This run uses the ASAP7 PDK with modified .lib files. The gates' delay, capacitance and power values were changed, so the results differ from those of the original ASAP7. The other PDK files (.lef, .gds, wire RC) are unchanged.

--- src/rtl/ps2_scan_ctrl.sv ---
// PS/2 scan-code sequencer: gates the receiver, parses E0/F0 prefixed sequences, tracks
// eight held keys and hands press/release events to a consumer through a one-entry buffer.
module ps2_scan_ctrl #(
  parameter int unsigned TIMEOUT_CYC = 2_000_000,
  parameter int unsigned TO_W        = 21
) (
  input  logic       clk,
  input  logic       reset,
  input  logic       en,
  input  logic       rx_done_tick,
  input  logic [7:0] rx_data,
  input  logic       evt_ack,
  input  logic       clr_ovr,
  output logic       rx_en,
  output logic [7:0] key_held,
  output logic       evt_valid,
  output logic [2:0] evt_code,
  output logic       evt_make,
  output logic       overrun,
  output logic       timeout_err
);

  typedef enum logic [1:0] {StIdle, StExt, StBrk, StExtBrk} state_e;

  localparam logic [TO_W-1:0] TimeoutVal = TO_W'(TIMEOUT_CYC);

  state_e          state_q, state_d;
  logic [TO_W-1:0] wd_q, wd_d, wd_inc;
  logic            rx_en_q;
  logic [7:0]      key_held_q, key_held_d;
  logic            evt_valid_q, evt_valid_d;
  logic [2:0]      evt_code_q, evt_code_d;
  logic            evt_make_q, evt_make_d;
  logic            overrun_q, overrun_d;
  logic            timeout_err_q, timeout_err_d;

  logic       is_ctrl, key_hit, dec_ext, dec_brk;
  logic [2:0] key_idx;
  logic       post, post_make, ovr_set;

  assign dec_ext = (state_q == StExt) || (state_q == StExtBrk);
  assign dec_brk = (state_q == StBrk) || (state_q == StExtBrk);
  assign wd_inc  = wd_q + TO_W'(1);

  // Arrow codes only map when an E0 prefix is pending; letters only without it.
  always_comb begin
    is_ctrl = rx_data inside {8'h00, 8'hAA, 8'hEE, 8'hFA, 8'hFC, 8'hFD, 8'hFE, 8'hFF};
    key_hit = 1'b1;
    key_idx = 3'd0;
    if (dec_ext) begin
      case (rx_data)
        8'h75:   key_idx = 3'd4;
        8'h72:   key_idx = 3'd5;
        8'h6B:   key_idx = 3'd6;
        8'h74:   key_idx = 3'd7;
        default: key_hit = 1'b0;
      endcase
    end else begin
      case (rx_data)
        8'h1C:   key_idx = 3'd0;
        8'h32:   key_idx = 3'd1;
        8'h21:   key_idx = 3'd2;
        8'h23:   key_idx = 3'd3;
        default: key_hit = 1'b0;
      endcase
    end
  end

  always_comb begin
    state_d       = state_q;
    wd_d          = wd_q;
    key_held_d    = key_held_q;
    post          = 1'b0;
    post_make     = 1'b0;
    timeout_err_d = 1'b0;
    if (!en) begin
      state_d = StIdle;
      wd_d    = '0;
    end else if (rx_done_tick) begin
      wd_d = '0;
      if (is_ctrl) begin
        state_d = StIdle;
      end else if (rx_data == 8'hE0) begin
        state_d = dec_brk ? StExtBrk : StExt;
      end else if (rx_data == 8'hF0) begin
        state_d = dec_ext ? StExtBrk : StBrk;
      end else begin
        state_d = StIdle;
        if (key_hit) begin
          if (!dec_brk && !key_held_q[key_idx]) begin
            key_held_d[key_idx] = 1'b1;
            post                = 1'b1;
            post_make           = 1'b1;
          end else if (dec_brk && key_held_q[key_idx]) begin
            key_held_d[key_idx] = 1'b0;
            post                = 1'b1;
          end
        end
      end
    end else if (state_q == StIdle) begin
      wd_d = '0;
    end else if (wd_inc == TimeoutVal) begin
      state_d       = StIdle;
      wd_d          = '0;
      timeout_err_d = 1'b1;
    end else begin
      wd_d = wd_inc;
    end
  end

  // A post into a full, un-acked buffer is dropped; set beats clear on the overrun flag.
  always_comb begin
    evt_valid_d = evt_valid_q;
    evt_code_d  = evt_code_q;
    evt_make_d  = evt_make_q;
    ovr_set     = 1'b0;
    if (post) begin
      if (evt_valid_q && !evt_ack) begin
        ovr_set = 1'b1;
      end else begin
        evt_valid_d = 1'b1;
        evt_code_d  = key_idx;
        evt_make_d  = post_make;
      end
    end else if (evt_ack) begin
      evt_valid_d = 1'b0;
    end
    if (ovr_set) begin
      overrun_d = 1'b1;
    end else if (clr_ovr) begin
      overrun_d = 1'b0;
    end else begin
      overrun_d = overrun_q;
    end
  end

  always_ff @(posedge clk or negedge reset) begin
    if (!reset) begin
      state_q       <= StIdle;
      wd_q          <= '0;
      rx_en_q       <= 1'b0;
      key_held_q    <= '0;
      evt_valid_q   <= 1'b0;
      evt_code_q    <= '0;
      evt_make_q    <= 1'b0;
      overrun_q     <= 1'b0;
      timeout_err_q <= 1'b0;
    end else begin
      state_q       <= state_d;
      wd_q          <= wd_d;
      rx_en_q       <= en;
      key_held_q    <= key_held_d;
      evt_valid_q   <= evt_valid_d;
      evt_code_q    <= evt_code_d;
      evt_make_q    <= evt_make_d;
      overrun_q     <= overrun_d;
      timeout_err_q <= timeout_err_d;
    end
  end

  assign rx_en       = rx_en_q;
  assign key_held    = key_held_q;
  assign evt_valid   = evt_valid_q;
  assign evt_code    = evt_code_q;
  assign evt_make    = evt_make_q;
  assign overrun     = overrun_q;
  assign timeout_err = timeout_err_q;

endmodule

--- config.mk ---
export PLATFORM = asap7
export DESIGN_NAME = ps2_scan_ctrl
export DESIGN_NICKNAME = d
export VERILOG_FILES = /design/src/rtl/ps2_scan_ctrl.sv
export SDC_FILE = /design/constraint.sdc
export NUM_CORES = 1
export LEC_CHECK = 0
export ABC_AREA = 1
export BUFFER_PORTS_ARGS = -buffer_cell BUFx4_ASAP7_75t_R
export CORE_ASPECT_RATIO = 1.75
export CORE_MARGIN = 1.5
export CORE_UTILIZATION = 45
export CORNER = WC
export CTS_CLUSTER_DIAMETER = 15
export DETAILED_ROUTE_END_ITERATION = 8
export PLACE_DENSITY = 0.68
export SYNTH_ARGS = -nofsm -noshare
export SYNTH_HDL_FRONTEND = slang
export SYNTH_SLANG_ARGS = --single-unit
export WC_NLDM_LIB_FILES = /design/modified/asap7sc7p5t_AO_RVT_SS_nldm_211120.lib /design/modified/asap7sc7p5t_INVBUF_RVT_SS_nldm_220122.lib /design/modified/asap7sc7p5t_OA_RVT_SS_nldm_211120.lib /design/modified/asap7sc7p5t_SIMPLE_RVT_SS_nldm_211120.lib /design/modified/asap7sc7p5t_SEQ_RVT_SS_nldm_220123.lib
--- constraint.sdc ---
# times in ps, capacitances in fF
create_clock -name clk -period 1218 [get_ports clk]
set_input_delay 243.6 -clock clk [delete_from_list [all_inputs] [get_ports clk]]
set_output_delay 243.6 -clock clk [all_outputs]
set_load 2 [all_outputs]
--- asap7_excerpts/config.mk ---
# Some lines of asap7/config.mk
# A value set with ?= is a default, which the design's own settings replace.
export DONT_USE_CELLS          = *x1p*_ASAP7* *xp*_ASAP7*
export DONT_USE_CELLS          += SDF* ICG*
export PLACE_DENSITY ?= 0.60
export MIN_ROUTING_LAYER       ?= M2
export MIN_CLK_ROUTING_LAYER   ?= M4
export MAX_ROUTING_LAYER       ?= M7
--- asap7_excerpts/tech.lef ---
# Some lines of asap7/lef/asap7_tech_1x_201209.lef
LAYER M2
  TYPE ROUTING ;
  DIRECTION HORIZONTAL ;
  WIDTH 0.018 ;
  PITCH 0.045 0.036 ;
END M2
LAYER M3
  TYPE ROUTING ;
  DIRECTION VERTICAL ;
  PITCH 0.036 ;
  WIDTH 0.018 ;
END M3
LAYER M4
  TYPE ROUTING ;
  DIRECTION HORIZONTAL ;
  PITCH 0.048 ;
  WIDTH 0.024 ;
END M4
LAYER M5
  TYPE ROUTING ;
  DIRECTION VERTICAL ;
  PITCH 0.048 ;
  WIDTH 0.024 ;
END M5
LAYER M6
  TYPE ROUTING ;
  DIRECTION HORIZONTAL ;
  PITCH 0.064 ;
  WIDTH 0.032 ;
END M6
LAYER M7
  TYPE ROUTING ;
  DIRECTION VERTICAL ;
  PITCH 0.064 ;
  WIDTH 0.032 ;
  TYPE ROUTING ;
  DIRECTION VERTICAL ;
END M7
# Some lines of asap7/lef/asap7sc7p5t_28_R_1x_220121a.lef
SITE asap7sc7p5t
  CLASS CORE ;
  SIZE 0.054 BY 0.270 ;
END asap7sc7p5t
--- asap7_excerpts/setRC.tcl ---
# Some lines of asap7/setRC.tcl
# kohm/um and fF/um, for estimates until the routed wires are extracted.
set_layer_rc -layer M2 -resistance 4.62311E-02 -capacitance 1.84542E-01
set_layer_rc -layer M3 -resistance 3.63251E-02 -capacitance 1.53955E-01
set_layer_rc -layer M4 -resistance 2.03083E-02 -capacitance 1.89434E-01
set_layer_rc -layer M5 -resistance 1.93005E-02 -capacitance 1.71593E-01
set_layer_rc -layer M6 -resistance 1.18619E-02 -capacitance 1.76146E-01
set_layer_rc -layer M7 -resistance 1.25311E-02 -capacitance 1.47030E-01
set_wire_rc -signal -resistance 3.23151E-02 -capacitance 1.73323E-01
set_wire_rc -clock -resistance 5.13971E-02 -capacitance 1.44549E-01
--- asap7_excerpts/modified/cells.lib ---
/* Modified .lib (not the original ASAP7 values) */
/* An excerpt, not the whole library; the values are the modified ones that the flow read. Cells:
   for some kinds of gate, the type with the most instances after synthesis of run 1. It also covers
   part of the worst setup path after layout of run 1. Some of that path's arcs have their delay
   table, with only the index points near the path's slews and loads. The other tables are samples,
   cut to their first index points. Units and nominal conditions, the same in each file, are given
   once. Other cells, attributes and tables are omitted. */
/* /design/modified/asap7sc7p5t_AO_RVT_SS_nldm_211120.lib (modified) */
library (asap7sc7p5t_AO_RVT_SS_nldm_211120) {
  delay_model : table_lookup;
  capacitive_load_unit (1,ff);
  leakage_power_unit : "1pW";
  time_unit : "1ps";
  voltage_unit : "1V";
  input_threshold_pct_fall : 50;
  input_threshold_pct_rise : 50;
  nom_voltage : 0.63;
  output_threshold_pct_fall : 50;
  output_threshold_pct_rise : 50;
  slew_lower_threshold_pct_fall : 10;
  slew_lower_threshold_pct_rise : 10;
  slew_upper_threshold_pct_fall : 90;
  slew_upper_threshold_pct_rise : 90;
  lu_table_template (delay_template_7x7_x1) {
    variable_1 : input_net_transition;
    variable_2 : total_output_net_capacitance;
  }
  cell (AOI21x1_ASAP7_75t_R) {
    area : 0.11664;
    leakage_power () {
      value : 1465.1;
    }
    pin (Y) {
      direction : output;
      function : "(!A1 * !B) + (!A2 * !B)";
      timing () {
        related_pin : "A2";
        timing_sense : negative_unate;
        timing_type : combinational;
        cell_rise (delay_template_7x7_x1) {
          index_1 ("20, 40, 80");
          index_2 ("2.88, 5.76, 11.52, 23.04");
          values ( \
            "38.8906, 60.6317, 103.981, 190.709", \
            "44.8851, 66.6361, 110.124, 196.663", \
            "55.2695, 78.9124, 122.339, 208.413" \
          );
        }
      }
    }
    pin (A1) {
      direction : input;
      capacitance : 0.761793;
      rise_capacitance : 0.755399;
      fall_capacitance : 0.761793;
    }
    pin (A2) {
      direction : input;
      capacitance : 0.65516;
      rise_capacitance : 0.65516;
      fall_capacitance : 0.653496;
    }
    pin (B) {
      direction : input;
      capacitance : 0.789099;
      rise_capacitance : 0.789099;
      fall_capacitance : 0.787538;
    }
  }
}
/* /design/modified/asap7sc7p5t_INVBUF_RVT_SS_nldm_220122.lib (modified) */
library (asap7sc7p5t_INVBUF_RVT_SS_nldm_211120) {
  lu_table_template (delay_template_7x7_x1) {
    variable_1 : input_net_transition;
    variable_2 : total_output_net_capacitance;
  }
  power_lut_template (power_template_7x7_x1) {
    variable_1 : input_transition_time;
    variable_2 : total_output_net_capacitance;
  }
  cell (BUFx12f_ASAP7_75t_R) {
    area : 0.26244;
    leakage_power () {
      value : 8599.7;
    }
    pin (Y) {
      direction : output;
      function : "A";
      timing () {
        related_pin : "A";
        timing_sense : positive_unate;
        timing_type : combinational;
        cell_rise (delay_template_7x7_x1) {
          index_1 ("5, 10");
          index_2 ("5.76, 11.52, 23.04");
          values ( \
            "24.265, 28.8326, 36.8837", \
            "26.4722, 31.0411, 39.0875" \
          );
        }
      }
    }
    pin (A) {
      direction : input;
      capacitance : 1.67536;
      rise_capacitance : 1.67536;
      fall_capacitance : 1.67461;
    }
  }
  cell (INVx1_ASAP7_75t_R) {
    area : 0.04374;
    leakage_power () {
      value : 792.017;
    }
    pin (Y) {
      direction : output;
      function : "!A";
      timing () {
        related_pin : "A";
        timing_sense : negative_unate;
        timing_type : combinational;
        cell_fall (delay_template_7x7_x1) {
          index_1 ("40, 80, 160");
          index_2 ("0.72, 1.44, 2.88");
          values ( \
            "18.861, 24.7102, 33.5204", \
            "25.4358, 33.8676, 46.2292", \
            "34.4203, 46.0633, 63.097" \
          );
        }
      }
      internal_power () {
        related_pin : "A";
        rise_power (power_template_7x7_x1) {
          index_1 ("5, 10, 20");
          index_2 ("0.72, 1.44, 2.88");
          values ( \
            "0.0584858, 0.0593887, 0.0600305", \
            "0.0568139, 0.0581009, 0.0588574", \
            "0.0548982, 0.055788, 0.0567361" \
          );
        }
      }
    }
    pin (A) {
      direction : input;
      capacitance : 0.463013;
      rise_capacitance : 0.463013;
      fall_capacitance : 0.46249;
    }
  }
}
/* /design/modified/asap7sc7p5t_OA_RVT_SS_nldm_211120.lib (modified) */
library (asap7sc7p5t_OA_RVT_SS_nldm_211120) {
  lu_table_template (delay_template_7x7_x1) {
    variable_1 : input_net_transition;
    variable_2 : total_output_net_capacitance;
  }
  cell (OAI21x1_ASAP7_75t_R) {
    area : 0.11664;
    leakage_power () {
      value : 2730.17;
    }
    pin (Y) {
      direction : output;
      function : "(!A1 * !A2) + (!B)";
      timing () {
        related_pin : "A2";
        timing_sense : negative_unate;
        timing_type : combinational;
        cell_rise (delay_template_7x7_x1) {
          index_1 ("10, 20, 40");
          index_2 ("0.72, 1.44, 2.88");
          values ( \
            "24.2325, 31.0735, 44.6914", \
            "27.9912, 34.866, 48.4246", \
            "34.0637, 41.8383, 56.0512" \
          );
        }
      }
    }
    pin (A1) {
      direction : input;
      capacitance : 0.699203;
      rise_capacitance : 0.699203;
      fall_capacitance : 0.692566;
    }
    pin (A2) {
      direction : input;
      capacitance : 0.59457;
      rise_capacitance : 0.59457;
      fall_capacitance : 0.593299;
    }
    pin (B) {
      direction : input;
      capacitance : 0.793941;
      rise_capacitance : 0.793315;
      fall_capacitance : 0.793941;
    }
  }
}
/* /design/modified/asap7sc7p5t_SIMPLE_RVT_SS_nldm_211120.lib (modified) */
library (asap7sc7p5t_SIMPLE_RVT_SS_nldm_211120) {
  lu_table_template (delay_template_7x7_x1) {
    variable_1 : input_net_transition;
    variable_2 : total_output_net_capacitance;
  }
  power_lut_template (power_template_7x7_x1) {
    variable_1 : input_transition_time;
    variable_2 : total_output_net_capacitance;
  }
  cell (AND2x2_ASAP7_75t_R) {
    area : 0.08748;
    leakage_power () {
      value : 1739.01;
    }
    pin (Y) {
      direction : output;
      function : "(A * B)";
      timing () {
        related_pin : "A";
        timing_sense : positive_unate;
        timing_type : combinational;
        cell_rise (delay_template_7x7_x1) {
          index_1 ("5, 10, 20");
          index_2 ("1.44, 2.88");
          values ( \
            "45.6139, 54.76", \
            "47.9125, 57.0541", \
            "52.1352, 61.2483" \
          );
        }
      }
    }
    pin (A) {
      direction : input;
      capacitance : 0.416171;
      rise_capacitance : 0.416171;
      fall_capacitance : 0.406553;
    }
    pin (B) {
      direction : input;
      capacitance : 0.456061;
      rise_capacitance : 0.455596;
      fall_capacitance : 0.456061;
    }
  }
  cell (NAND2x1_ASAP7_75t_R) {
    area : 0.08748;
    leakage_power () {
      value : 989.303;
    }
    pin (Y) {
      direction : output;
      function : "(!A) + (!B)";
    }
    pin (A) {
      direction : input;
      capacitance : 0.675176;
      rise_capacitance : 0.675176;
      fall_capacitance : 0.651467;
    }
    pin (B) {
      direction : input;
      capacitance : 0.674844;
      rise_capacitance : 0.674777;
      fall_capacitance : 0.674844;
    }
  }
  cell (NAND3x2_ASAP7_75t_R) {
    area : 0.2916;
    pin (Y) {
      direction : output;
      function : "(!A) + (!B) + (!C)";
      timing () {
        related_pin : "C";
        timing_sense : negative_unate;
        timing_type : combinational;
        cell_rise (delay_template_7x7_x1) {
          index_1 ("10, 20, 40");
          index_2 ("1.44, 2.88");
          values ( \
            "34.608, 42.2819", \
            "39.9861, 47.7723", \
            "51.5335, 59.1214" \
          );
        }
      }
    }
    pin (A) {
      direction : input;
      capacitance : 1.80109;
      rise_capacitance : 1.79886;
      fall_capacitance : 1.80109;
    }
    pin (B) {
      direction : input;
      capacitance : 1.75877;
      rise_capacitance : 1.75877;
      fall_capacitance : 1.69529;
    }
    pin (C) {
      direction : input;
      capacitance : 1.61058;
      rise_capacitance : 1.61058;
      fall_capacitance : 1.53558;
    }
  }
  cell (NOR2x1_ASAP7_75t_R) {
    area : 0.08748;
    leakage_power () {
      value : 1907.07;
    }
    pin (Y) {
      direction : output;
      function : "(!A * !B)";
      internal_power () {
        related_pin : "B";
        rise_power (power_template_7x7_x1) {
          index_1 ("5, 10");
          index_2 ("0.72, 1.44, 2.88");
          values ( \
            "0.109228, 0.110818, 0.111691", \
            "0.1063, 0.108207, 0.109802" \
          );
        }
      }
    }
    pin (A) {
      direction : input;
      capacitance : 0.629937;
      rise_capacitance : 0.611772;
      fall_capacitance : 0.629937;
    }
    pin (B) {
      direction : input;
      capacitance : 0.640288;
      rise_capacitance : 0.640288;
      fall_capacitance : 0.639134;
    }
  }
  cell (NOR3x2_ASAP7_75t_R) {
    area : 0.2916;
    pin (Y) {
      direction : output;
      function : "(!A * !B * !C)";
      timing () {
        related_pin : "A";
        timing_sense : negative_unate;
        timing_type : combinational;
        cell_fall (delay_template_7x7_x1) {
          index_1 ("40, 80, 160");
          index_2 ("2.88, 5.76");
          values ( \
            "29.2159, 37.4772", \
            "39.6444, 50.9006", \
            "54.5032, 70.2125" \
          );
        }
      }
    }
    pin (A) {
      direction : input;
      capacitance : 1.6773;
      rise_capacitance : 1.6773;
      fall_capacitance : 1.67209;
    }
    pin (B) {
      direction : input;
      capacitance : 1.63265;
      rise_capacitance : 1.58858;
      fall_capacitance : 1.63265;
    }
    pin (C) {
      direction : input;
      capacitance : 1.50094;
      rise_capacitance : 1.44353;
      fall_capacitance : 1.50094;
    }
  }
  cell (TIEHIx1_ASAP7_75t_R) {
    area : 0.04374;
    leakage_power () {
      value : 1.85077;
    }
    pin (H) {
      direction : output;
      function : "1";
    }
  }
  cell (XOR2x2_ASAP7_75t_R) {
    area : 0.16038;
    leakage_power () {
      value : 2929.46;
    }
    pin (Y) {
      direction : output;
      function : "(A * !B) + (!A * B)";
      timing () {
        related_pin : "A";
        timing_sense : positive_unate;
        timing_type : combinational;
        when : "!B";
        cell_rise (delay_template_7x7_x1) {
          index_1 ("5, 10, 20");
          index_2 ("1.44, 2.88");
          values ( \
            "36.2842, 42.9908", \
            "37.8841, 44.5763", \
            "40.6402, 47.3322" \
          );
        }
      }
    }
    pin (A) {
      direction : input;
      capacitance : 0.779475;
      rise_capacitance : 0.720826;
      fall_capacitance : 0.779475;
    }
    pin (B) {
      direction : input;
      capacitance : 0.829064;
      rise_capacitance : 0.829064;
      fall_capacitance : 0.8217;
    }
  }
}
/* /design/modified/asap7sc7p5t_SEQ_RVT_SS_nldm_220123.lib (modified) */
library (asap7sc7p5t_SEQ_RVT_SS_nldm_220123) {
  lu_table_template (delay_template_7x7) {
    variable_1 : input_net_transition;
    variable_2 : total_output_net_capacitance;
  }
  power_lut_template (passive_power_template_7x1) {
    variable_1 : input_transition_time;
  }
  cell (DFFASRHQNx1_ASAP7_75t_R) {
    area : 0.37908;
    leakage_power () {
      value : 4084.48;
    }
    pin (QN) {
      direction : output;
      function : "IQN";
      timing () {
        related_pin : "CLK";
        timing_sense : non_unate;
        timing_type : rising_edge;
        cell_fall (delay_template_7x7) {
          index_1 ("20, 40");
          index_2 ("2.88, 5.76, 11.52");
          values ( \
            "170.715, 202.766, 253.75", \
            "181.501, 213.53, 264.568" \
          );
        }
      }
    }
    pin (CLK) {
      direction : input;
      capacitance : 0.338506;
      rise_capacitance : 0.338506;
      fall_capacitance : 0.338049;
      internal_power () {
        when : "(!D * !RESETN * !SETN * !QN)";
        rise_power (passive_power_template_7x1) {
          index_1 ("5, 10");
          values ( \
            "0.135852, 0.134845" \
          );
        }
      }
    }
    pin (D) {
      direction : input;
      capacitance : 0.411693;
      rise_capacitance : 0.411693;
      fall_capacitance : 0.406921;
    }
    pin (RESETN) {
      direction : input;
      capacitance : 0.54914;
      rise_capacitance : 0.54914;
      fall_capacitance : 0.546831;
    }
    pin (SETN) {
      direction : input;
      capacitance : 0.8006;
      rise_capacitance : 0.8006;
      fall_capacitance : 0.800202;
    }
    ff (IQN,IQNN) {
      clear : "!SETN";
      clocked_on : "CLK";
      next_state : "!D";
      preset : "!RESETN";
    }
  }
}
(results with the modified .lib)
After elaboration in Yosys (flattened, before gate mapping)
Cells that the tools add are included.
- add/subtract/negate cells: 1
- magnitude comparators: 2
- equality and inequality tests: 24
- multiplexer cells: 51
- bitwise logic cells: 7
- reductions and logical operators: 21
- operators by type and width (cell ; number):
    21-bit two-way mux ; 4
    8-bit == test, second input constant ; 9
    8-bit by 7-bit == test with 1-bit output, second input constant ; 4
    1-bit two-way mux ; 32
    8-bit by 6-bit == test with 1-bit output, second input constant ; 3
    21-bit by 1-bit adder with 21-bit output, second input constant ; 1
    21-bit == test, second input constant ; 1
    2-bit two-way mux ; 8
    8-bit two-way mux ; 2
    3-bit one-hot mux with 4 select lines ; 1
    8-bit AND ; 1
    8-bit by 5-bit == test with 1-bit output, second input constant ; 1
    8-bit logical NOT ; 1
    8-bit NOT ; 1
    8-bit OR ; 1
    8-bit nonzero test ; 1
    4-bit OR reduction ; 2
    7-bit AND reduction ; 1
    2-bit one-hot mux with 3 select lines ; 1
    2-bit AND reduction ; 3
    2-bit nonzero test ; 3
    2-bit == test, second input constant ; 2
    1-bit logical AND ; 4
    3-bit by 4-bit less-than comparator with 1-bit output, second input constant ; 1
    12 further kinds ; 18
- register bits: 39
- input port bits: 14
- output and inout port bits: 16

Longest topological paths before layout
Gate-level depths: netlist of run 1.
- depth after elaboration: 16
- depth in mapped cells: 17
- depth with buffers taken out: 16

Least setup slack after synthesis of run 1
No wires, ideal clock.
- kind: input port to flip-flop
- from: input rx_data[5]
- to: register evt_make_q, in the netlist evt_make
- arrival: 657.9 ps
- data required time: 1151.6 ps
- path slack: 493.7 ps
- stages on the path: 15
- path buffers: 0
- cell sequence: INVx2 > NOR2x2 > NAND2x2 > NOR2x1 > NOR2x2 > NOR2x2 > NOR2x2 > INVx4 > NOR3x1 > NOR3x2 > NOR2x2 > NOR2x2 > AOI21x1 > NOR2x1 > OAI21x1
- cells in the longest elaborated chain, start to end: 15
- elaborated cells on any way between the ends: 48
- those cells by class: eq/ne (17); mux (23); reduce/logical (8)
- ends and longest elaborated chain (what ; line ; text):
    start, declared ; 11 ; input logic [7:0] rx_data,
    8-bit by 7-bit == test with 1-bit output or 8-bit by 6-bit == test with 1-bit output (tied branches) ; 51, 59 ;
    3-bit one-hot mux with 4 select lines or 2-bit one-hot mux with 3 select lines (tied branches) ; 51, 59 ;
    3-bit two-way mux ; 50 ; if (dec_ext) begin
    1-bit binary-select mux with 3-bit select ; 90, 94 ;
    1-bit two-way mux (implied by the code) ; 90, 94 ;
    1-bit logical AND or 1-bit logical NOT (tied branches) ; 94, 90 ;
    1-bit two-way mux or 1-bit logical AND (tied branches) ; 94, 90 ;
    1-bit two-way mux ; 90 ; if (!dec_brk && !key_held_q[key_idx]) begin
    1-bit two-way mux ; 89 ; if (key_hit) begin
    1-bit two-way mux ; 85 ; end else if (rx_data == 8'hF0) begin
    1-bit two-way mux ; 83 ; end else if (rx_data == 8'hE0) begin
    1-bit two-way mux ; 81 ; if (is_ctrl) begin
    1-bit two-way mux ; 79 ; end else if (rx_done_tick) begin
    1-bit two-way mux ; 76 ; if (!en) begin
    2-bit AND reduction (no source line) ; -- ;
    end signal, assigned ; 155 ; evt_make_q <= evt_make_d;
    end, declared ; 33 ; logic evt_make_q, evt_make_d;
Several ways; a longest one is shown, not always the timed one. The select of a mux whose other input is x is not followed.
A chain may end at the register's enable or synchronous reset.

Worst setup path in the final report of run 1
- from: register state_q[0]
- to: register key_held_q[3], in the netlist key_held[3]
- cells in the longest elaborated chain, start to end: 11
- elaborated cells on any way between the ends: 25
- those cells by class: order compare (2); eq/ne (3); mux (8); bitwise (3); reduce/logical (9)
- ends and longest elaborated chain (what ; line ; text):
    start, declared ; 27 ; state_e state_q, state_d;
    start signal, assigned ; 139 ; state_q <= StIdle;
    start signal, assigned ; 149 ; state_q <= state_d;
    2-bit by 1-bit == test with 1-bit output or 2-bit == test (tied branches) ; 41, 42 ;
    1-bit logical OR ; 41 ; assign dec_ext = (state_q == StExt) || (state_q == StExtBrk);
    3-bit two-way mux ; 50 ;
    3-bit by 4-bit less-than comparator with 1-bit output (implied by the code) or 3-bit by 1-bit greater-or-equal comparator with 1-bit output (tied branches) ; 91, 95 ;
    1-bit logical AND (implied by the code) ; 91, 95 ;
    1-bit two-way mux (implied by the code) ; 91, 95 ;
    1-bit demux with 3-bit select ; 91, 95 ;
    8-bit NOT (no source line) ; -- ;
    8-bit AND (no source line) ; -- ;
    8-bit two-way mux ; 94 ; end else if (dec_brk && key_held_q[key_idx]) begin
    8-bit two-way mux ; 90 ;
    end signal, assigned ; 152 ; key_held_q <= key_held_d;
    end, declared ; 30 ; logic [7:0] key_held_q, key_held_d;
Several ways; a longest one is shown, not always the timed one. The select of a mux whose other input is x is not followed.

Cells and area after synthesis of run 1, for the excerpt's cell types
- instances and area (cell ; number ; area (um2)):
    NOR2x1 ; 84 ; 7.348
    INVx1 ; 73 ; 3.193
    DFFASRHQNx1 ; 39 ; 14.784
    AOI21x1 ; 23 ; 2.683
    NAND2x1 ; 23 ; 2.012
    AND2x2 ; 21 ; 1.837
    XOR2x2 ; 7 ; 1.123
    OAI21x1 ; 7 ; 0.816
    NOR3x2 ; 4 ; 1.166
    NAND3x2 ; 1 ; 0.292
    BUFx12f ; 1 ; 0.262
    TIEHIx1 ; 1 ; 0.044
    other types (16) ; 112 ; 14.755
    all cells ; 396 ; 50.316

Slew, load and delay along the final worst setup path of run 1
With extracted wires. A load is pins plus wire; the timer also models wire resistance, so a delay can differ from the table's value at that load.
- kind: flip-flop to flip-flop
- launch clock arrival: 90.5 ps
- arcs (cell ; timing arc ; edge in and out ; wire delay to the input (ps) ; input slew (ps) ; fanout ; output load (fF) ; cell delay (ps) ; arrival at the output (ps)):
    DFFASRHQNx1 ; CLK to QN ; rise to fall ; 0.0 ; 35.8 ; 7 ; 6.08 ; 213.6 ; 304.1
    INVx2 ; A to Y ; fall to rise ; 0.7 ; 143.6 ; 7 ; 6.77 ; 70.4 ; 375.3
    NOR2x2 ; B to Y ; rise to fall ; 0.8 ; 90.1 ; 1 ; 1.61 ; 31.5 ; 407.6
    NAND3x2 ; C to Y ; fall to rise ; 0.1 ; 30.7 ; 3 ; 2.20 ; 50.2 ; 457.9
    INVx1 ; A to Y ; rise to fall ; 0.2 ; 57.0 ; 1 ; 1.25 ; 26.7 ; 484.8
    NOR2x2 ; A to Y ; fall to rise ; 0.1 ; 27.9 ; 3 ; 3.51 ; 27.8 ; 512.7
    INVx4 ; A to Y ; rise to fall ; 0.2 ; 44.7 ; 4 ; 3.31 ; 19.7 ; 532.5
    NOR3x1 ; C to Y ; fall to rise ; 0.1 ; 20.4 ; 2 ; 2.67 ; 35.8 ; 568.5
    NOR3x2 ; A to Y ; rise to fall ; 0.4 ; 54.0 ; 4 ; 3.87 ; 36.0 ; 604.8
    NOR2x2 ; B to Y ; fall to rise ; 0.2 ; 41.3 ; 2 ; 3.07 ; 29.0 ; 634.0
    NOR2x2 ; B to Y ; rise to fall ; 0.2 ; 36.7 ; 2 ; 1.74 ; 21.7 ; 655.9
    AOI21x1 ; A2 to Y ; fall to rise ; 0.1 ; 38.6 ; 8 ; 6.21 ; 69.2 ; 725.3
    NOR2x1 ; B to Y ; rise to fall ; 0.9 ; 124.1 ; 1 ; 0.67 ; 34.4 ; 760.6
    OAI21x1 ; A2 to Y ; fall to rise ; 0.0 ; 34.2 ; 1 ; 0.68 ; 31.9 ; 792.5
- arrival: 792.6 ps
- data required time: 1258.4 ps
- path slack: 465.8 ps

(results with the modified .lib)
==> summary.md, run 1 <==
| Metric | Value |
|---|---|
| XOR/XNOR Fraction of Synth Area | 2.87% |
| Cts repair resizes | 0 |
| M3 wire len | 554 um |
| Compound-Gate Fraction of Synth Area | 9.16% |
| CP dominant cell by count | NOR2x2 |
| #FFs+latches synth | 39 |
| Status | finished, final reports clean |
| Critical path's largest stage delay | 214 ps |
| Yosys Warn Count | 1 |
| Slew HR | 48.1% |
| TritonCTS clock tree | built |
| Grt total ovfl | 0 |
| Worst Hold End | key_held[4]$_DFFE_PN0P_ |
| Root buffer cell | BUFx4 |
| Multi-input logic area | 30.8 um^2 |
| Leakage | 678 nW |
| RePlAce Congestion | 0.530 |
| Synth cell types | 28 |
| Initial core utilization | 46.0% |
| DRT Wirelength | 871 um |
| CP bufs+invs | 3 |
| First-pass GRT wire length | 1.44 mm |
| Setup violators final | 0 |
| Layout Skew | 6.28 ps |
| Clock transition at path regs | 39 ps |
| Io pins | 30 |
| Slowest CP cell | DFFASRHQNx1 |
| Clock share of power | 50.2% |
| WHS Path Cells | 1 |
| Gr usage total | 5.98% |
| Htree depth | 2 |
| Cts bufs inserted | 5 |
| Combinational Power Share | 20.7% |
| Max IR drop VDD | 0.000454 V |
| Crit-path leading delay family | simple AND/OR/NAND/NOR gates |
| Top-count cell post-synth | NOR2x1 |
| Die span in y | 17.0 um |
| Post-CTS Setup Inserts | 0 |
| Site Rows | 51 |
| Area Growth Syn to Fin | 17.0% |
| Cell accounting for the most synthesized area | DFFASRHQNx1 |
| Vias in the first global route | 3186 |
| Clock Latency Late Sink | 93 ps |
| PortBufs | 29 |
| Hold-fix buffers, CTS | 0 |
| Crit end category | flip-flop |
| Ant. Diodes | 0 |
| Crit path kind | reg -> reg |
| Largest net degree at the start of global routing | 40 |
| Cell count after synthesis | 396 |
| Routed M2 length | 250 um |
| Worst slew pin tran | 166 ps |
| Commonest cells in the netlist | NOR2x1 (84), INVx1 (73), DFFASRHQNx1 (39) |
| Fin crit share | 61.8% |
| Power Total | 0.0000453 W |
| Die width | 11.0 um |
| Vias/cell | 5.38 |
| Seq pwr share | 29.1% |
| Crit start category | flip-flop |
| Min-delay src | key_held[4]$_DFFE_PN0P_ |
| Clk buf depth | 2 |
| Req. time, crit path | 1258 ps |
| CP startpoint | state_q[0]$_DFFE_PN0P_ |
| Power per Cell Area | 770 nW/um^2 |
| Worst-path fanout max | 8 |
| Remaining DRCs | 0 |
| Clock Sinks | 39 |
| P_sw | 0.0000155 W |
| Mean post-synth cell area | 0.127 um^2 |
| WP depth | 13 |
| FF+latch area | 14.8 um^2 |
| Synth top area cells | DFFASRHQNx1 (29%), NOR2x1 (15%), NOR3x1 (12%), NOR2x2 (8.1%), INVx1 (6.3%) |
| Synthesized cell area | 50.3 um^2 |
| Net Sw Frac | 34.1% |
| Main combinational cell family by area after synthesis | simple AND/OR/NAND/NOR gates |
| Post-synthesis adder-cell area fraction | 0% |
| Final hold violation count | 0 |
| Post-synth top area share | 29.4% |
| Fraction of registers with async set/reset | 100% |
| F_max | 1.33 GHz |
| Crit path DAT | 793 ps |
| Slew Viols, Final | 0 |
| Reg2Reg Setup Slack | 466 ps |
| Cell internal pwr | 0.0000292 W |
| Post-DP HPWL | 752 um |
| Drt pass-1 iters | 2 |
| Die area | 187 um^2 |
| Max Cap Violations | 0 |
| Reg2reg end | key_held[3]$_DFFE_PN0P_ |
| WL/cell | 1.53 um |
| Fin crit period | 752 ps |
| DRT iter0 DRCs | 69 |
| CP cell instances | INVx2 > NOR2x2 > NAND3x2 > INVx1 > NOR2x2 > INVx4 > NOR3x1 > NOR3x2 > NOR2x2 > NOR2x2 > AOI21x1 > NOR2x1 > OAI21x1 |
| Synth Flop Type | DFFASRHQNx1 |
| Fillers | 592 |
| Vias | 3066 |
| RSZ-0062 raised after global routing | false |
| Worst reg2reg path depth | 13 |
| Simple-Gate Fraction of Synth Area | 49.1% |
| DR WL M4 | 33 um |
| RR Startpoint | state_q[0]$_DFFE_PN0P_ |
| Hold crit path type | reg -> reg |
| Core area | 109 um^2 |
| Net total in the final layout | 481 |
| Sum Neg Setup Slack | 0 ps |
| Sequential share of the synthesized area | 29.4% |
| DRT antenna net count | 0 |
| Proportion of layout cells with a drive suffix above 1 | 26.9% |
[layout make-up]
cell class / instances / area share (%)
clock buffers: 7 / 2.35
clock inverters: 1 / 0.0991
inverters: 89 / 7.18
multi-input cells: 264 / 52.3
flip-flops and latches: 39 / 25.1
well taps: 102 / 5.05
tie cells: 39 / 2.90
repair buffers: 29 / 5.03
[power by group through the flow]
stage	sequential [W]	combinational [W]	clock, W
floorplan	0.0000134	0.00000673	0
global placement	0.0000136	0.00000938	0
detailed placement	0.0000136	0.00000949	0
CTS	0.0000132	0.00000950	0.0000232
global route	0.0000132	0.0000101	0.0000239
finish	0.0000132	0.00000936	0.0000227
[cell families after synthesis]
kind of cell / Yosys count
flip-flops: 39
AO/OA/AOI/OAI: 40
XOR/XNOR: 9
other: 1
AND/OR/NAND/NOR: 215
buffers and inverters: 92
[state kept, by name, indices dropped and copies added (netlist names)]
signal and count:
evt_code 3, evt_make 1, evt_valid 1, key_held 8
overrun 1, rx_en 1, state_q 2, timeout_err 1
wd_q 21
[how the worst max path moves through the flow]
stage	endpoint	slack, ps
floorplan	evt_make$_DFFE_PN0P_	494
global placement	key_held[3]$_DFFE_PN0P_	374
detailed placement	key_held[3]$_DFFE_PN0P_	363
CTS	key_held[3]$_DFFE_PN0P_	458
global route	key_held[3]$_DFFE_PN0P_	421
finish	key_held[3]$_DFFE_PN0P_	466
[metrics by stage]
step	setup slack [ps]	hold slack, ps	instance area, um^2	util (%)	instances
6_report	466	127	58.9	53.9	570
5_1_grt	421	131	58.9	53.9	570
4_1_cts	458	127	58.9	53.9	570
3_5_place_dp	363	125	57.4	52.5	562
3_3_place_gp	374	126	57.4	52.5	562
2_1_floorplan	494	121	52.0	-	434
[cells in the final DEF, fill, tap and decap left out]
cell type	netlist	final
NOR2x1	84	84
INVx1	73	73
DFFASRHQNx1	39	39
TIEHIx1	1	39
NOR3x1	37	37
BUFx4	0	34
NOR2x2	28	28
NAND2x1	23	23
AOI21x1	23	23
AND2x2	21	21
INVx2	11	12
XOR2x2	7	7
OAI21x1	7	7
AND3x1	6	6
OA21x2	6	6
NAND3x1	4	4
NAND2x2	4	4
NOR3x2	4	4
AND4x1	3	3
INVx3	3	3
XNOR2x2	2	2
AO21x1	2	2
INVx4	2	2
BUFx24	0	2
NAND3x2	1	1
OAI22x1	1	1
AOI211x1	1	1
[worst register-to-register path, delay by kind of cell (launching register included)]
family | cells | stage delay [ps]
AO/OA/AOI/OAI | 2 | 101
AND/OR/NAND/NOR | 8 | 269
buffers and inverters | 3 | 118
flip-flops | 1 | 214
[layer usage]
metal,GRT usage [%],share of wire [%],up-vias
M1,-,-,1292
M2,9.14,29,1681
M3,15.9,64,70
M4,1.22,3.8,23
M5,1.97,3.7,0
M6,0,0,0
M7,0,0,-
(Power assumes the default switching activity.)
==> inputs of run 2 (changes only) <==
==> constraint.sdc (replaced) <==
# times in ps, capacitances in fF
create_clock -name clk -period 730 [get_ports clk]
set_input_delay 146 -clock clk [delete_from_list [all_inputs] [get_ports clk]]
set_output_delay 146 -clock clk [all_outputs]
set_load 2 [all_outputs]
(results with the modified .lib)
==> run 2 against run 1 <==
Effect of this change:
- combinational power increased by 68%
- setup slack got worse by 440 ps
- critical path depth unchanged
- final cell count increased by 1.8%
- count of clock-buffer cells in the layout unchanged
- clock skew decreased by 0.75 ps
- critical endpoint is now wd_q[16]$_DFF_PN0_
- largest power group unchanged
==> summary.md, run 2 (synthesis gave the netlist of run 1 again) <==
| Metric | Value |
|---|---|
| Drt pass-1 iters | 2 |
| GR Util M3 | 15.9% |
| Clock Latency Late Sink | 91 ps |
| Max FFs per register | 21 |
| DRT iter0 DRCs | 38 |
| Die area | 187 um^2 |
| Max Cap Violations | 0 |
| CP cell instances | NOR2x2 > INVx2 > NOR2x2 > NAND3x1 > NOR2x2 > INVx3 > NOR2x1 > XOR2x2 > NOR3x1 > NAND2x2 > NOR2x2 > NOR2x2 > AND2x2 |
| Core area | 109 um^2 |
| DRT antenna net count | 0 |
| Max IR drop VDD | 0.000857 V |
| Area Growth Syn to Fin | 19.4% |
| Crit path kind | reg -> reg |
| Most Crowded Layer GR | M3 |
| Root buffer cell | BUFx4 |
| Biggest register | wd_q |
| Clock Sinks | 39 |
| Req. time, crit path | 783 ps |
| Cts bufs inserted | 5 |
| Initial core utilization | 46.0% |
| Fin crit period | 705 ps |
| Crit-path leading delay family | simple AND/OR/NAND/NOR gates |
| RSZ-0062 raised after global routing | true |
| FF+latch area | 14.8 um^2 |
| Slew Viols, Final | 0 |
| First-pass GRT wire length | 1.45 mm |
| Remaining DRCs | 0 |
| Ant. Diodes | 0 |
| Site Rows | 51 |
| Final hold violation count | 0 |
| Vias/cell | 5.39 |
| M4 Usage GRT | 0.981% |
| Proportion of layout cells with a drive suffix above 1 | 29.1% |
| CP dominant cell by count | NOR2x2 |
| Gr usage total | 5.94% |
| CP bufs+invs | 2 |
| Crit path DAT | 758 ps |
| Multi-input logic area | 31.0 um^2 |
| RePlAce Congestion | 0.563 |
| Net total in the final layout | 491 |
| Post-CTS Setup Inserts | 0 |
| Die width | 11.0 um |
| Crit end category | flip-flop |
| Leakage | 714 nW |
| Place WS | -5.88 ps |
| Crit start category | flip-flop |
| Worst-path fanout max | 6 |
| WHS | 46.6 ps |
| Clk buf depth | 2 |
| Io pins | 30 |
| Power per Cell Area | 1120 nW/um^2 |
| Largest net degree at the start of global routing | 40 |
| Hold-fix buffers, CTS | 0 |
| WL/cell | 1.50 um |
| Post-DP HPWL | 747 um |
| Critical path's largest stage delay | 165 ps |
| Vias in the first global route | 3313 |
| Most common cell after layout, fill and taps aside | NOR2x1 |
| Setup violators final | 0 |
| Hold crit path type | in -> async |
| Worst slew pin tran | 146 ps |
| Fillers | 615 |
| Setup WS post-layout | 25.4 ps |
| Fin crit share | 96.5% |
| Status | finished, final reports clean |
| Power Total | 0.0000673 W |
| Die span in y | 17.0 um |
| Slew HR | 54.3% |
| M2 Use GR | 9.33% |
| DRT Wirelength | 868 um |
| Grt total ovfl | 0 |
| F_max | 1.42 GHz |
| TritonCTS clock tree | built |
| Vias | 3125 |
| Layout Skew | 5.53 ps |
| Clock transition at path regs | 37 ps |
| PortBufs | 29 |
| Htree depth | 2 |
| Most frequent cells in the layout | NOR2x1 (83), INVx1 (72), DFFASRHQNx1 (39), TIEHIx1 (39), NOR3x1 (37) |
| Slowest CP cell | DFFASRHQNx1 |
run 2: path summary, 6_finish.rpt:
check                      cells past startpoint                       to                     from  slack, ps
hold / removal                                 1        wd_q[8]$_DFF_PN0_                    reset         47
setup reg to reg                              13       wd_q[16]$_DFF_PN0_        wd_q[1]$_DFF_PN0_         25
hold reg to reg                                1  key_held[5]$_DFFE_PN0P_  key_held[5]$_DFFE_PN0P_        124
min in group clk                               1          rx_en$_DFF_PN0_                       en         57
setup / recovery                              13       wd_q[16]$_DFF_PN0_        wd_q[1]$_DFF_PN0_         25
max in group asynchronous                      1      overrun$_DFFE_PN0P_                    reset        627
run 2: area by class of cell:
type | count | area share (%)
multi-input cells | 265 | 51.7
flip-flops and latches | 39 | 24.6
inverters | 89 | 7.11
repair buffers | 37 | 6.87
well taps | 102 | 4.95
tie cells | 39 | 2.84
clock buffers | 7 | 1.70
repair inverters | 1 | 0.170
clock inverters | 1 | 0.0971
run 2: timing repair:
item,in CTS,in global routing
resized for setup,0,7
hold endpoints to repair,0,0
endpoints found under the setup margin,0,14
run 2: layer usage:
| metal | routed length (um) | vias up |
|---|---|---|
| M6 | 0 | 0 |
| M3 | 556 | 79 |
| M2 | 253 | 1710 |
| M5 | 31 | 0 |
| M1 | - | 1313 |
| M4 | 27 | 23 |
| M7 | 0 | - |
run 2: report_power, final:
part | leakage (nW) | internal [W] | total (W) | switching, W
registers | 84.0 | 0.0000212 | 0.0000218 | 0.000000561
logic | 615 | 0.00000479 | 0.0000157 | 0.0000103
clock network | 15.3 | 0.0000158 | 0.0000298 | 0.0000140
total | 714 | 0.0000418 | 0.0000673 | 0.0000248
run 2: stage by stage:
stage / cell area (um^2) / std cells / setup TNS, ps / util, %
after global routing: 60.1 / 580 / -3.18 / 55.0
after global placement: 58.6 / 570 / -0.0976 / 53.6
after detailed placement: 58.6 / 570 / -26.9 / 53.6
after CTS: 59.7 / 578 / 0 / 54.6
after floorplan: 52.0 / 434 / 0 / -
final: 60.1 / 580 / 0 / 55.0
run 2: worst reg2reg max path, delay by kind of cell, from the launching register on:
kind	cells	stage delay, ps
and+or+nand+nor	10	390
DFF	1	165
xor gates and xnor gates	1	65
buffers and inverters	2	47
==> inputs of run 3 (changes only) <==
--- a/config.mk
+++ b/config.mk
@@ -13,7 +13,7 @@
 export CORNER = WC
 export CTS_CLUSTER_DIAMETER = 15
 export DETAILED_ROUTE_END_ITERATION = 8
-export PLACE_DENSITY = 0.68
+export PLACE_DENSITY = 0.7
 export SYNTH_ARGS = -nofsm -noshare
 export SYNTH_HDL_FRONTEND = slang
 export SYNTH_SLANG_ARGS = --single-unit
==> constraint.sdc (replaced) <==
# times in ps, capacitances in fF
create_clock -name clk -period 605 [get_ports clk]
set_input_delay 121 -clock clk [delete_from_list [all_inputs] [get_ports clk]]
set_output_delay 121 -clock clk [all_outputs]
set_load 2 [all_outputs]
(results with the modified .lib)
==> run 3 against run 2 <==
Effect of this change:
- the run now ends with setup timing unresolved
- combinational power up 60%
- count of clock-buffer cells in the layout is 2 lower
- clock skew rose by 1.5 ps
- clock power down 6%
- hold slack got worse by 28 ps
- critical endpoint is now wd_q[13]$_DFF_PN0_
- largest cell class unchanged
- largest power group unchanged
- highest routed layer unchanged
==> summary.md, run 3 (synthesis gave the netlist of run 1 again) <==
| Metric | Value |
|---|---|
| Clock Latency Late Sink | 94 ps |
| Multi-input logic area | 33.1 um^2 |
| Die area | 187 um^2 |
| Hold crit path type | in -> async |
| Fin crit period | 692 ps |
| Vias | 3454 |
| Worst-path fanout max | 5 |
| FF+latch area | 14.8 um^2 |
| Clk buf depth | 2 |
| Post-Place Cell Area | 65.2 um^2 |
| Failing checks | setup timing |
| Max Cap Violations | 0 |
| Post-DP HPWL | 803 um |
| Crit start category | flip-flop |
| Fillers | 570 |
| Die span in y | 17.0 um |
| WHS | 18.4 ps |
| Power per Cell Area | 1130 nW/um^2 |
| RSZ-0062 raised after global routing | true |
| Site Rows | 51 |
| Most common cell after layout, fill and taps aside | NOR2x1 |
| Fin crit share | 114% |
| Vias/cell | 5.44 |
| Io pins | 30 |
| Final instance area | 69.9 um^2 |
| Area Growth Syn to Fin | 38.9% |
| Sum Neg Setup Slack | -1923 ps |
| Largest net degree at the start of global routing | 40 |
| First-pass GRT wire length | 1.62 mm |
| WL/cell | 1.54 um |
| Htree depth | 2 |
| Reg2Reg Setup Slack | -87 ps |
| Remaining DRCs | 0 |
| Setup WS post-layout | -87.3 ps |
| Cts bufs inserted | 5 |
| Clock Sinks | 39 |
| DRT Wirelength | 976 um |
| Clock transition at path regs | 41 ps |
| Root buffer cell | BUFx4 |
| Ant. Diodes | 0 |
| RePlAce Congestion | 0.571 |
| Drt pass-1 iters | 2 |
| Biggest register | wd_q |
| Slew Viols, Final | 0 |
| Crit path kind | reg -> reg |
| Proportion of layout cells with a drive suffix above 1 | 39.8% |
| Final hold violation count | 0 |
| Status | complete, but fails checks |
| Net total in the final layout | 546 |
| Reg2reg end | wd_q[13]$_DFF_PN0_ |
| F_max | 1.44 GHz |
| DRT iter0 DRCs | 44 |
| Grt total ovfl | 0 |
| Layout Skew | 7.07 ps |
| Core area | 109 um^2 |
| DRT antenna net count | 0 |
| RR Startpoint | wd_q[0]$_DFF_PN0_ |
| Leakage | 965 nW |
| Initial core utilization | 46.0% |
| Crit path DAT | 750 ps |
| Gr usage total | 6.71% |
| Setup violators final | 32 |
| Max FFs per register | 21 |
| Slew HR | 56.0% |
| Vias in the first global route | 3567 |
| PortBufs | 29 |
| Worst slew pin tran | 141 ps |
| Die width | 11.0 um |
| Worst reg2reg path depth | 15 |
| Req. time, crit path | 663 ps |
| TritonCTS clock tree | built |
| Max IR drop VDD | 0.000545 V |
| Crit end category | flip-flop |
| Most frequent cells in the layout | NOR2x1 (75), INVx1 (71), BUFx6f (63) |
## run 3: through the flow
step / setup slack, ps / std cells / util [%] / total power [W]
final: -87.3 / 635 / 63.9 / 0.0000793
after global placement: -88.4 / 612 / 59.6 / 0.0000497
after floorplan: -67.4 / 434 / - / 0.0000400
after detailed placement: -107 / 612 / 59.6 / 0.0000500
after CTS: -80.0 / 630 / 62.5 / 0.0000790
after global routing: -116 / 635 / 63.9 / 0.0000838
## run 3: routing by layer
| metal | part of all wire, % | global-route usage [%] | vias up | wire, um |
|---|---|---|---|---|
| M1 | - | - | 1415 | - |
| M2 | 28 | 10.5 | 1899 | 275 |
| M3 | 63 | 17.8 | 109 | 616 |
| M4 | 4.1 | 1.13 | 31 | 40 |
| M5 | 4.4 | 2.30 | 0 | 43 |
| M6 | 0 | 0 | 0 | 0 |
| M7 | 0 | 0 | - | 0 |
## run 3: layout make-up
class | instances | area share (%)
Sequential cell | 39 | 21.2
Clock inverter | 3 | 0.334
Timing Repair Buffer | 92 | 17.4
Clock buffer | 5 | 0.730
Tie cell | 39 | 2.44
Multi-Input combinational cell | 265 | 47.4
Timing Repair inverter | 1 | 0.125
Tap cell | 102 | 4.26
Inverter | 89 | 6.20
## run 3: worst max-delay path by stage
stage	from	endpoint	slack [ps]	depth (start not counted)
after floorplan	wd_q[1]$_DFF_PN0_	wd_q[5]$_DFF_PN0_	-67	15
after global placement	rx_data[1]	evt_make$_DFFE_PN0P_	-88	16
after detailed placement	wd_q[0]$_DFF_PN0_	wd_q[7]$_DFF_PN0_	-107	14
after CTS	wd_q[0]$_DFF_PN0_	wd_q[13]$_DFF_PN0_	-80	15
after global routing	wd_q[0]$_DFF_PN0_	wd_q[13]$_DFF_PN0_	-116	15
final	wd_q[0]$_DFF_PN0_	wd_q[13]$_DFF_PN0_	-87	15
## run 3: timing repair
item,in CTS,in global routing
hold buffers,0,0
pin swaps,17,15
setup endpoints to repair,33,37
setup buffers,8,8
gates cloned,2,0
resized for setup,20,7
## run 3: critical path: stages, from the launching register on
cell,delay [ps]
DFFASRHQNx1,173
NOR2x2,30
INVx2,20
NOR2x2,28
NAND3x2,31
NOR2x2,36
BUFx6f,39
AOI21x1,16
NOR2x1,30
NOR2x1,31
NAND2x1,41
NOR3x1,27
INVx2,21
NOR2x2,25
NOR2x2,40
AND2x4,63
## run 3: report_power, final
part	switching, W	internal (W)	leakage (nW)
logic	0.0000143	0.00000993	870
clock network	0.0000184	0.00000958	10.2
registers	0.000000661	0.0000255	84.0
total	0.0000333	0.0000450	965
